==> src/rtl/comparator_signed_4bit_if.sv <==
// Bit-level operand and result bundle for the registered signed 4-bit comparator.
// master drives operands and in_valid; slave returns flags and out_valid.
interface comparator_signed_4bit_if;
  logic in_valid;
  logic A3;
  logic A2;
  logic A1;
  logic A0;
  logic B3;
  logic B2;
  logic B1;
  logic B0;
  logic A_GREATER_B;
  logic A_LESS_B;
  logic A_EQUAL_B;
  logic out_valid;

  modport master (
    output in_valid,
    output A3, A2, A1, A0,
    output B3, B2, B1, B0,
    input  A_GREATER_B, A_LESS_B, A_EQUAL_B,
    input  out_valid
  );

  modport slave (
    input  in_valid,
    input  A3, A2, A1, A0,
    input  B3, B2, B1, B0,
    output A_GREATER_B, A_LESS_B, A_EQUAL_B,
    output out_valid
  );
endinterface

==> src/rtl/comparator_signed_4bit.sv <==
// Signed 4-bit compare with flags registered one clock after in_valid.
// Flags hold between samples; no backpressure, out_valid is a per-sample pulse.
module comparator_signed_4bit (
  input  logic                      clk,
  input  logic                      rst_n,
  comparator_signed_4bit_if.slave   bus
);

  logic [3:0] a_key;
  logic [3:0] b_key;
  logic       gt_nxt;
  logic       lt_nxt;
  logic       eq_nxt;

  // Flipping the sign bit maps -8..+7 onto 0..15, so an unsigned compare gives signed order.
  always_comb begin
    a_key  = {~bus.A3, bus.A2, bus.A1, bus.A0};
    b_key  = {~bus.B3, bus.B2, bus.B1, bus.B0};
    gt_nxt = (a_key > b_key);
    lt_nxt = (a_key < b_key);
    eq_nxt = (a_key == b_key);
  end

  always_ff @(posedge clk) begin
    if (!rst_n) begin
      bus.A_GREATER_B <= 1'b0;
      bus.A_LESS_B    <= 1'b0;
      bus.A_EQUAL_B   <= 1'b0;
      bus.out_valid   <= 1'b0;
    end else begin
      bus.out_valid <= bus.in_valid;
      if (bus.in_valid) begin
        bus.A_GREATER_B <= gt_nxt;
        bus.A_LESS_B    <= lt_nxt;
        bus.A_EQUAL_B   <= eq_nxt;
      end
    end
  end

endmodule

==> src/flat_wrapper.sv <==
// flat-port wrapper written by rule: the top's interface ports become plain ports
module comparator_signed_4bit_flat 
  (clk, rst_n, bus_in_valid, bus_A3, bus_A2, bus_A1, bus_A0, bus_B3, bus_B2, bus_B1, bus_B0, bus_A_GREATER_B, bus_A_LESS_B, bus_A_EQUAL_B, bus_out_valid);
  comparator_signed_4bit_if bus_i ();
  input  logic clk;
  input  logic rst_n;
  input wire logic [$bits(bus_i.in_valid)-1:0] bus_in_valid;
  input wire logic [$bits(bus_i.A3)-1:0] bus_A3;
  input wire logic [$bits(bus_i.A2)-1:0] bus_A2;
  input wire logic [$bits(bus_i.A1)-1:0] bus_A1;
  input wire logic [$bits(bus_i.A0)-1:0] bus_A0;
  input wire logic [$bits(bus_i.B3)-1:0] bus_B3;
  input wire logic [$bits(bus_i.B2)-1:0] bus_B2;
  input wire logic [$bits(bus_i.B1)-1:0] bus_B1;
  input wire logic [$bits(bus_i.B0)-1:0] bus_B0;
  output wire logic [$bits(bus_i.A_GREATER_B)-1:0] bus_A_GREATER_B;
  output wire logic [$bits(bus_i.A_LESS_B)-1:0] bus_A_LESS_B;
  output wire logic [$bits(bus_i.A_EQUAL_B)-1:0] bus_A_EQUAL_B;
  output wire logic [$bits(bus_i.out_valid)-1:0] bus_out_valid;
  assign bus_i.in_valid = bus_in_valid;
  assign bus_i.A3 = bus_A3;
  assign bus_i.A2 = bus_A2;
  assign bus_i.A1 = bus_A1;
  assign bus_i.A0 = bus_A0;
  assign bus_i.B3 = bus_B3;
  assign bus_i.B2 = bus_B2;
  assign bus_i.B1 = bus_B1;
  assign bus_i.B0 = bus_B0;
  assign bus_A_GREATER_B = bus_i.A_GREATER_B;
  assign bus_A_LESS_B = bus_i.A_LESS_B;
  assign bus_A_EQUAL_B = bus_i.A_EQUAL_B;
  assign bus_out_valid = bus_i.out_valid;
  comparator_signed_4bit u_core (.clk(clk), .rst_n(rst_n), .bus(bus_i));
endmodule
==> config.mk <==
export PLATFORM = ihp-sg13g2
export DESIGN_NAME = comparator_signed_4bit_flat
export DESIGN_NICKNAME = d
export VERILOG_FILES = /design/src/rtl/comparator_signed_4bit_if.sv /design/src/rtl/comparator_signed_4bit.sv /design/src/flat_wrapper.sv
export SDC_FILE = /design/constraint.sdc
export NUM_CORES = 1
export LEC_CHECK = 0
export BUFFER_PORTS_ARGS = -buffer_cell sg13g2_buf_2
export CAP_MARGIN = 20
export CORE_AREA = 20 20 83 86
export CTS_CLUSTER_DIAMETER = 50
export DETAILED_ROUTE_END_ITERATION = 8
export DIE_AREA = 0 0 103 106
export SLEW_MARGIN = 20
export SYNTH_ARGS = -nofsm -noshare
export SYNTH_HDL_FRONTEND = slang
export SYNTH_SLANG_ARGS = --single-unit
export TNS_END_PERCENT = 20
==> constraint.sdc <==
create_clock -name clk -period 0.8 [get_ports clk]
set_input_delay 0.12 -clock clk [delete_from_list [all_inputs] [get_ports clk]]
set_output_delay 0.12 -clock clk [all_outputs]
set_load 0.02 [all_outputs]
* Word level (Yosys, flattened, before mapping)
Cells that the tools add are included.
Storage, ports and cells: input port bits 11, register bits 4, logic and storage cells 9, output and inout bits 4
Cells by class: bitwise logic cells 2, magnitude comparators 2, eq/ne operators 1
Operators by type and width (number):
- $eq 4x4->1 | 1
- $gt 4x4->1 | 1
- $lt 4x4->1 | 1
- $not 1->1 | 2

* Depth between registers and ports, before layout
Gate-level depths: netlist of the first run.
word-level depth 2, mapped depth 5

* Worst setup path before layout of the first run
No wires, ideal clock.
path type input-to-reg, from input port bus_B0, to register, netlist name u_core.bus.A_LESS_B, data arrival time 615 ps, library setup time 117 ps, path slack 69 ps, cell stages on the path 5, cell sequence nor2b_2 a21oi_2 nor4_1 or4_1 a21o_1
Between the ends: longest elaborated chain between the ends 1
Ends and longest elaborated chain:
- start, declared | line flat_wrapper.sv:15 | input wire logic [$bits(bus_i.B0)-1:0] bus_B0;
- $lt 4x4->1 | line comparator_signed_4bit.sv:20 | lt_nxt = (a_key < b_key);
No other way between the ends. A chain may end at the register's enable or synchronous reset.

* Final worst setup path of the first run
from input port bus_B0, to register, netlist name u_core.bus.A_LESS_B
Between the ends: longest elaborated chain between the ends 1
Ends and longest elaborated chain (line):
- $lt 4x4->1 | comparator_signed_4bit.sv:20
No other way between the ends.

==> flow_summary.json, run 1 <==
{
  "port_buffers": 14,
  "maxSlewViolCount": 0,
  "ys_ff_latch": 4,
  "nWellTaps": 0,
  "p_leak_uw": 0.1954,
  "max_stage_delay_ps": 230,
  "avgRoutedWirePerCell_um": 20.75,
  "multiInputGateArea_um2": 279.4,
  "wirelength_um": 1100,
  "avgSynthCellArea_um2": 15.08,
  "fmax_mhz": 1362,
  "cp_cell_sequence": "buf_2, nor2b_2, nor2_1, nor4_2, or4_1, a21o_1",
  "clock_skew_ps": 0,
  "hold_violations": 0,
  "regArea_um2": 196.0,
  "nNetsFinal": 66,
  "hold_path_depth": 3,
  "grt_pass1_wl_um": 1728,
  "diodes": 0,
  "grt_max_degree": 6,
  "grt_pass1_vias": 287,
  "synthCells": 32,
  "slowest_stage": "or4_1",
  "gp_congestion": 0.5242,
  "status": "complete, no violations",
  "power.density_nw_per_um2": 743.9,
  "die_h_um": 106,
  "cts_made_buffers": 3,
  "clkSlewWorstSetupHoldPaths_ps": 30,
  "detail-route-antenna-nets": 0,
  "dp_cells": 50,
  "clockRootBuffer": "buf_2",
  "cp-end-kind": "flip-flop",
  "cts_sinks": 4,
  "tightest_slew_ps": 124.5,
  "vias_per_cell": 5.189,
  "grt_antenna_before_repair": 0,
  "seq_area_frac_synth_pct": 40.60,
  "instances_no_fill": 53,
  "drc": 0,
  "area_growth_pct": 40.23,
  "drv_cap": 0,
  "worstReg2RegStart": "u_core.bus.A_LESS_B$_SDFFE_PN0P_",
  "drt_pre_antenna_iters": 4,
  "ctsHtreeMaxLevel": 1,
  "hold_path_end": "u_core.bus.A_EQUAL_B$_SDFFE_PN0P_",
  "fin_crit_sh_pct": 91.77,
  "vdd_drop_max_v": 0.0007716,
  "fp-row-count": 16,
  "nFillCells": 278,
  "die_x_um": 103,
  "power_uw": 503.4,
  "die_area_um2": 10920,
  "drv_fanout": 0,
  "setup_slack_ps": 65.81,
  "ys.warnings.count": 1,
  "clk_latency_ps": 140,
  "clk_path_buf_depth": 2,
  "grt_usage_pct": 1.609,
  "hold_start": "rst_n",
  "layout-drive-gt1-share_pct": 37.74,
  "vias": 275,
  "ios": 15,
  "required_ps": 820,
  "cts_tree": "built",
  "fin_crit_ps": 734.2,
  "cp_data_arrival_time_ps": 760,
  "crit_fanout": 2,
  "rsz0062_at_grt": "no",
  "worstPathBufferInverterCount": 1,
  "pre_cts_ws_ps": -62.76,
  "core_um2": 3774,
  "hold_buffers": 0,
  "netlist-cell-type-count": 18,
  "finalSetupViolations": 0,
  "critical_path_class": "primary input to flip-flop",
  "initialDrtViolationCount": 15,
  "min_path_type": "primary input to flip-flop",
  "grt_overflow": 0,
  "worstRegToRegCells": 3,
  "initial_core_util_pct": 12.79,
  "synthesis.area_um2": 482.6,
  "r2r_end": "u_core.bus.A_LESS_B$_SDFFE_PN0P_",
  "relSlewSlack_pct": 95.03,
  "crit_path_start_kind": "primary input",
  "rrSetupSlack_ps": 250,
  "path_delay_family": "simple AND/OR/NAND/NOR gates"
}
==> sequential cells by signal, indices dropped and copies added (netlist names) <==
| name | cells |
|---|---|
| u_core.bus.A_EQUAL_B | 1 |
| u_core.bus.out_valid | 1 |
| u_core.bus.A_LESS_B | 1 |
| u_core.bus.A_GREATER_B | 1 |
==> cells in the final DEF (no fill, tap or decap) <==
cell      synthesis  layout
buf_2             0      17
xnor2_1           4       4
dfrbpq_1          4       4
tiehi             1       4
nor2_1            3       3
and2_1            3       3
inv_1             2       2
nor2b_1           2       2
o21ai_1           2       2
nand2b_1          1       1
a21oi_1           1       1
nor2b_2           1       1
a21oi_2           1       1
nor4_2            0       1
nor4_1            2       1
or4_1             1       1
a21o_1            1       1
nand4_1           1       1
nand2_1           1       1
nand3b_1          1       1
buf_1             0       1
==> cells in the mapped netlist <==
cell / instances / share of area (%)
nor2b_1: 2 / 3.8
dfrbpq_1: 4 / 41
nand2b_1: 1 / 1.9
tiehi: 1 / 1.5
a21oi_1: 1 / 1.9
nand4_1: 1 / 2.3
or4_1: 1 / 3.0
o21ai_1: 2 / 3.8
a21oi_2: 1 / 3.0
xnor2_1: 4 / 12
nor2_1: 3 / 4.5
nor4_1: 2 / 4.5
nor2b_2: 1 / 2.6
and2_1: 3 / 5.6
nand2_1: 1 / 1.5
nand3b_1: 1 / 2.6
a21o_1: 1 / 2.6
inv_1: 2 / 2.3
==> layout make-up <==
| type | count | area share (%) |
|---|---|---|
| Timing Repair Buffer | 15 | 19.84 |
| Clock buffer | 3 | 4.021 |
| Inverter | 2 | 1.609 |
| Multi-Input combinational cell | 25 | 41.29 |
| Tie cell | 4 | 4.290 |
| Sequential cell | 4 | 28.95 |
==> through the flow <==
stage               TNS, ps  area (um2)  utilization, %  hold slack [ps]
floorplan                 0       504.4               -            207.4
global placement     -78.98       638.7           16.92            285.9
detailed placement   -107.1       638.7           16.92            292.6
CTS                       0       665.9           17.64            159.3
global route              0       676.8           17.93            164.3
finish                    0       676.8           17.93            161.6
==> repair_timing <==
action,CTS,global route
endpoints found under the setup margin,0,1
setup buffers,0,0
gates resized for setup,0,1
==> metal layers <==
layer   up-vias  wire length, um  track usage, %
Metal2      124              437           3.494
Metal5        -                0               0
Metal1      149                -               -
Metal3        2              649           2.995
Metal4        0               13               0
==> power breakdown <==
| group | total [uW] | internal (uW) | switching, uW |
|---|---|---|---|
| Clock | 125 | 73.1 | 52.0 |
| Combinational | 89.3 | 44.7 | 44.6 |
| Sequential | 289 | 286 | 3.10 |
| Total | 503 | 404 | 99.7 |
==> cells by family (layout without fill, tap and decap cells) <==
kind of cell	count (synthesis)	in the layout	share of synthesized area, %
XOR/XNOR	4	4	12.03
flip-flops	4	4	40.60
AO/OA/AOI/OAI	5	5	11.28
other	1	4	1.504
buffers and inverters	2	20	2.256
AND/OR/NAND/NOR	16	16	32.33
==> worst max-delay path by stage <==
stage,startpoint,end,slack (ps),depth (start not counted)
global placement,bus_B0,u_core.bus.A_LESS_B$_SDFFE_PN0P_,-50,6
detailed placement,bus_B0,u_core.bus.A_LESS_B$_SDFFE_PN0P_,-60,6
finish,bus_B0,u_core.bus.A_LESS_B$_SDFFE_PN0P_,70,6
floorplan,bus_B0,u_core.bus.A_LESS_B$_SDFFE_PN0P_,70,5
CTS,bus_B0,u_core.bus.A_LESS_B$_SDFFE_PN0P_,80,6
global route,bus_B0,u_core.bus.A_LESS_B$_SDFFE_PN0P_,20,6
==> tightest hold or removal path, cell delays in order <==
cell and delay [ps]:
buf_2 80, o21ai_1 40, nor2_1 30
No activity file was read; power rests on OpenSTA's default activity.
==> run 2, diff against run 1 <==
--- a/config.mk
+++ b/config.mk
@@ -11,6 +11,7 @@
 export CTS_CLUSTER_DIAMETER = 50
 export DETAILED_ROUTE_END_ITERATION = 8
 export DIE_AREA = 0 0 103 106
+export RECOVER_POWER = 25
 export SLEW_MARGIN = 20
 export SYNTH_ARGS = -nofsm -noshare
 export SYNTH_HDL_FRONTEND = slang
==> run 2 against run 1 <==
Core utilization fell by 0.096 points. Sequential share of layout area rose by 0.16 points. Sequential power barely moved. Routed wire length fell by 0.45%. Fmax barely moved. Design area fell by 0.54%. Clock skew did not move. Non-clock buffer count did not move. Worst hold slack improved by 13 ps. Register-to-register slack barely moved.
==> flow_summary.json, run 2 (same netlist as run 1, synthesis figures left out) <==
{
  "clkSlewWorstSetupHoldPaths_ps": 30,
  "initialDrtViolationCount": 15,
  "cts_sinks": 4,
  "grt-busiest-layer": "Metal2",
  "metal3WireLength_um": 654,
  "grt_pass1_wl_um": 1728,
  "port_buffers": 14,
  "vdd_drop_max_v": 0.0007701,
  "p_leak_uw": 0.1957,
  "drt_pre_antenna_iters": 4,
  "whs_ps": 174.8,
  "grt_usage_pct": 1.609,
  "wirelength_um": 1095,
  "clockPowerShare_pct": 24.8,
  "clock_skew_ps": 0,
  "grtUsagemetal2_pct": 3.494,
  "ios": 15,
  "pwr-share-comb_pct": 17.6,
  "diodes": 0,
  "avgRoutedWirePerCell_um": 20.66,
  "p_sw_uw": 98.93,
  "post-cts-setup-buffers": 0,
  "cp-end-kind": "flip-flop",
  "vias_per_cell": 5.170,
  "fp-row-count": 16,
  "relSlewSlack_pct": 95.03,
  "grt_max_degree": 6,
  "p_sw_share_pct": 19.72,
  "slowest_stage": "or4_1",
  "grt_overflow": 0,
  "drv_cap": 0,
  "status": "complete, no violations",
  "crit_fanout": 2,
  "crit_path_start_kind": "primary input",
  "metal4_usage_pct": 0,
  "use_metal3_pct": 2.995,
  "clk_path_buf_depth": 2,
  "maxSlewViolCount": 0,
  "grt_pass1_vias": 287,
  "detail-route-antenna-nets": 0,
  "drv_fanout": 0,
  "clk_latency_ps": 140,
  "seq_power_share_pct": 57.6,
  "drt-metal2-wl_um": 427,
  "cts_made_buffers": 3,
  "finalSetupViolations": 0,
  "fin_crit_sh_pct": 91.85,
  "max_stage_delay_ps": 230,
  "hold_violations": 0,
  "die_x_um": 103,
  "cp_data_arrival_time_ps": 760,
  "metal4_length_um": 13,
  "die_area_um2": 10920,
  "core_um2": 3774,
  "critical_path_class": "primary input to flip-flop",
  "gp_congestion": 0.5242,
  "clockRootBuffer": "buf_2",
  "rsz0062_at_grt": "no",
  "ctsHtreeMaxLevel": 1,
  "layout_commonest_cell": "buf_2",
  "required_ps": 820,
  "min_path_type": "primary input to flip-flop",
  "initial_core_util_pct": 12.79,
  "cts_tree": "built",
  "grt_antenna_before_repair": 0,
  "power.density_nw_per_um2": 745.3,
  "internal_power_uw": 402.6,
  "nNetsFinal": 66,
  "tightest_slew_ps": 124.5,
  "fmax_mhz": 1361,
  "drc": 0,
  "layout-drive-gt1-share_pct": 33.96,
  "hold_buffers": 0,
  "cp_cell_sequence": "buf_2, nor2b_2, nor2_1, nor4_2, or4_1, a21o_1",
  "vias": 274,
  "power_uw": 501.7,
  "nWellTaps": 0,
  "fin_crit_ps": 734.8,
  "die_h_um": 106,
  "layout_common_cells": "buf_2 (15), xnor2_1 (4), dfrbpq_1 (4), tiehi (4)",
  "area_growth_pct": 39.47
}
run 2: cell types whose count changed in the layout (fill, tap and decap cells not counted):
| cell | previous run | this run |
|---|---|---|
| buf_1 | 1 | 3 |
| buf_2 | 17 | 15 |
run 2: stage by stage:
step	utilization [%]	cell area [um2]	setup TNS, ps	cells	setup slack, ps
3_3_place_gp	16.92	638.7	-78.98	50	-50.58
2_1_floorplan	-	504.4	0	35	68.70
4_1_cts	17.64	665.9	0	53	77.18
5_1_grt	17.84	673.1	0	53	17.22
3_5_place_dp	16.92	638.7	-107.1	50	-62.76
6_report	17.84	673.1	0	53	65.22
run 2: worst max-delay path, delay by kind of cell:
kind,cells,cell delay (ps)
simple gates,4,460
buf+inv,1,60
compound gates,1,120
run 2: worst paths after layout:
path / from / end / slack [ps] / cells after the start
max: bus_B0 / u_core.bus.A_LESS_B$_SDFFE_PN0P_ / 70 / 6
min: bus_in_valid / u_core.bus.out_valid$_SDFF_PN0_ / 170 / 2
max reg2reg: u_core.bus.A_LESS_B$_SDFFE_PN0P_ / u_core.bus.A_LESS_B$_SDFFE_PN0P_ / 250 / 3
min reg2reg: u_core.bus.A_GREATER_B$_SDFFE_PN0P_ / u_core.bus.A_GREATER_B$_SDFFE_PN0P_ / 300 / 2
run 2: what timing repair did:
action,in CTS,in global routing
endpoints found under the hold margin,0,0
gates resized for setup,0,1
endpoints found under the setup margin,0,1
run 2: power by group through the flow:
| stage | Clock [uW] | Sequential, uW | Combinational [uW] |
|---|---|---|---|
| 2_1_floorplan | 0 | 299 | 38.5 |
| 3_3_place_gp | 0 | 291 | 86.0 |
| 3_5_place_dp | 0 | 291 | 88.4 |
| 4_1_cts | 127 | 289 | 88.7 |
| 5_1_grt | 140 | 289 | 99.2 |
| 6_report | 125 | 289 | 88.3 |
run 2: metal layers:
layer   share of wire, %  vias up
Metal5                 0        -
Metal2                39      123
Metal3                60        2
Metal1                 -      149
Metal4               1.2        0
run 2: layout make-up:
cell class,count,area [um2]
Multi-Input combinational cell,25,279.4
Sequential cell,4,196.0
Timing Repair Buffer,15,130.6
Inverter,2,10.89
Tie cell,4,29.03
Fill cell,278,3101
Clock buffer,3,27.22
==> run 3, diff against run 2 <==
--- a/config.mk
+++ b/config.mk
@@ -6,11 +6,13 @@
 export NUM_CORES = 1
 export LEC_CHECK = 0
 export BUFFER_PORTS_ARGS = -buffer_cell sg13g2_buf_2
-export CAP_MARGIN = 20
+export CAP_MARGIN = 5
 export CORE_AREA = 20 20 83 86
 export CTS_CLUSTER_DIAMETER = 50
+export CTS_CLUSTER_SIZE = 5
 export DETAILED_ROUTE_END_ITERATION = 8
 export DIE_AREA = 0 0 103 106
+export PLACE_DENSITY = 0.33
 export RECOVER_POWER = 25
 export SLEW_MARGIN = 20
 export SYNTH_ARGS = -nofsm -noshare
==> run 3 against run 2 <==
Die area is the same. Routed wire length shrank 1.9%. Worst hold slack hardly changed. Critical path type unchanged. Largest power group unchanged. Highest routed layer is now Metal3.
==> flow_summary.json, run 3 (same netlist as run 1, synthesis figures left out) <==
{
  "initial_core_util_pct": 12.79,
  "placed_area_um2": 638.7,
  "cts_tree": "built",
  "drt-metal2-wl_um": 435,
  "fmax_mhz": 1400,
  "drc": 0,
  "avgRoutedWirePerCell_um": 20.26,
  "wirelength_um": 1074,
  "grt_antenna_before_repair": 0,
  "finalSetupViolations": 0,
  "fin_crit_ps": 714.5,
  "cp-end-kind": "flip-flop",
  "initialDrtViolationCount": 4,
  "postLayoutCellArea_um2": 662.3,
  "post-cts-setup-buffers": 0,
  "grt_pass1_wl_um": 1584,
  "max_stage_delay_ps": 140,
  "hold_path_end": "u_core.bus.out_valid$_SDFF_PN0_",
  "die_x_um": 103,
  "metal3WireLength_um": 638,
  "min_path_type": "primary input to flip-flop",
  "relSlewSlack_pct": 95.15,
  "tightest_slew_ps": 121.5,
  "nWellTaps": 0,
  "drv_fanout": 0,
  "clk_path_buf_depth": 2,
  "final_util_pct": 17.55,
  "critical_path_class": "primary input to flip-flop",
  "core_um2": 3774,
  "required_ps": 820,
  "vdd_drop_max_v": 0.002247,
  "die_area_um2": 10920,
  "clockRootBuffer": "buf_2",
  "grt_pass1_vias": 256,
  "grt_overflow": 0,
  "vias": 252,
  "fp-row-count": 16,
  "detail-route-antenna-nets": 0,
  "top_layer_used": "Metal3",
  "layout_common_cells": "buf_2 (15), xnor2_1 (4), dfrbpq_1 (4), tiehi (4)",
  "cts_sinks": 4,
  "hold_path_depth": 2,
  "fin_crit_sh_pct": 89.32,
  "power_uw": 497.8,
  "status": "complete, no violations",
  "nNetsFinal": 66,
  "hold_start": "bus_in_valid",
  "cts_made_buffers": 3,
  "hold_buffers": 0,
  "layout_commonest_cell": "buf_2",
  "p_leak_uw": 0.1952,
  "hold_violations": 0,
  "clock_skew_ps": 0,
  "grt_max_degree": 6,
  "worstRegToRegCells": 3,
  "area_growth_pct": 37.22,
  "layout-drive-gt1-share_pct": 32.08,
  "gp_congestion": 0.5095,
  "r2r_end": "u_core.bus.A_LESS_B$_SDFFE_PN0P_",
  "crit_fanout": 2,
  "clk_latency_ps": 130,
  "metal4_length_um": 0,
  "ctsHtreeMaxLevel": 1,
  "drv_cap": 0,
  "rsz0062_at_grt": "no",
  "clkSlewWorstSetupHoldPaths_ps": 30,
  "ios": 15,
  "vias_per_cell": 4.755,
  "cp_cell_sequence": "buf_2, nor2b_2, a21oi_2, nor4_1, or4_1, a21o_1",
  "drt_pre_antenna_iters": 2,
  "maxSlewViolCount": 0,
  "cp_data_arrival_time_ps": 740,
  "port_buffers": 14,
  "slowest_stage": "nor4_1",
  "rrSetupSlack_ps": 260,
  "cts-resized-gates": 0,
  "diodes": 0,
  "crit_path_start_kind": "primary input",
  "die_h_um": 106,
  "whs_ps": 174.8,
  "worstReg2RegStart": "u_core.bus.A_LESS_B$_SDFFE_PN0P_",
  "power.density_nw_per_um2": 751.7,
  "grt_usage_pct": 1.503
}
==> run 3: how the worst max path moves through the flow <==
stage / startpoint / slack (ps) / end
final: bus_B0 / 90 / u_core.bus.A_LESS_B$_SDFFE_PN0P_
after floorplan: bus_B0 / 70 / u_core.bus.A_LESS_B$_SDFFE_PN0P_
after global placement: bus_B0 / -50 / u_core.bus.A_LESS_B$_SDFFE_PN0P_
after CTS: bus_B0 / 70 / u_core.bus.A_LESS_B$_SDFFE_PN0P_
after global routing: bus_B0 / 20 / u_core.bus.A_LESS_B$_SDFFE_PN0P_
after detailed placement: bus_B0 / -70 / u_core.bus.A_LESS_B$_SDFFE_PN0P_
==> run 3: per-layer routing <==
metal	vias up	track usage, %
Metal5	-	0
Metal4	0	0
Metal3	0	2.995
Metal2	103	2.989
Metal1	149	-
==> run 3: cell type report <==
class / instances / area [um2]
fillers: 282 / 3112
multi-input cells: 25 / 268.5
flip-flops and latches: 4 / 196.0
repair buffers: 15 / 130.6
tie cells: 4 / 29.03
clock buffers: 3 / 27.22
inverters: 2 / 10.89
==> run 3: per-stage QoR <==
| step | cells | worst slack, ps | TNS [ps] |
|---|---|---|---|
| floorplan | 35 | 68.70 | 0 |
| global placement | 50 | -46.13 | -82.93 |
| detailed placement | 50 | -72.68 | -137.8 |
| CTS | 53 | 71.48 | 0 |
| global route | 53 | 17.98 | 0 |
| finish | 53 | 85.46 | 0 |
==> run 3: where the power goes <==
group	internal (uW)	switching [uW]
logic	43.1	42.2
registers	286	3.16
clock network	73.1	50.2
==> run 3: worst max-delay path: cells and delay by family <==
family | cells | cell delay [ps]
buffers and inverters | 1 | 50
and+or+nand+nor | 3 | 390
AOI/OAI and AO/OA | 2 | 170
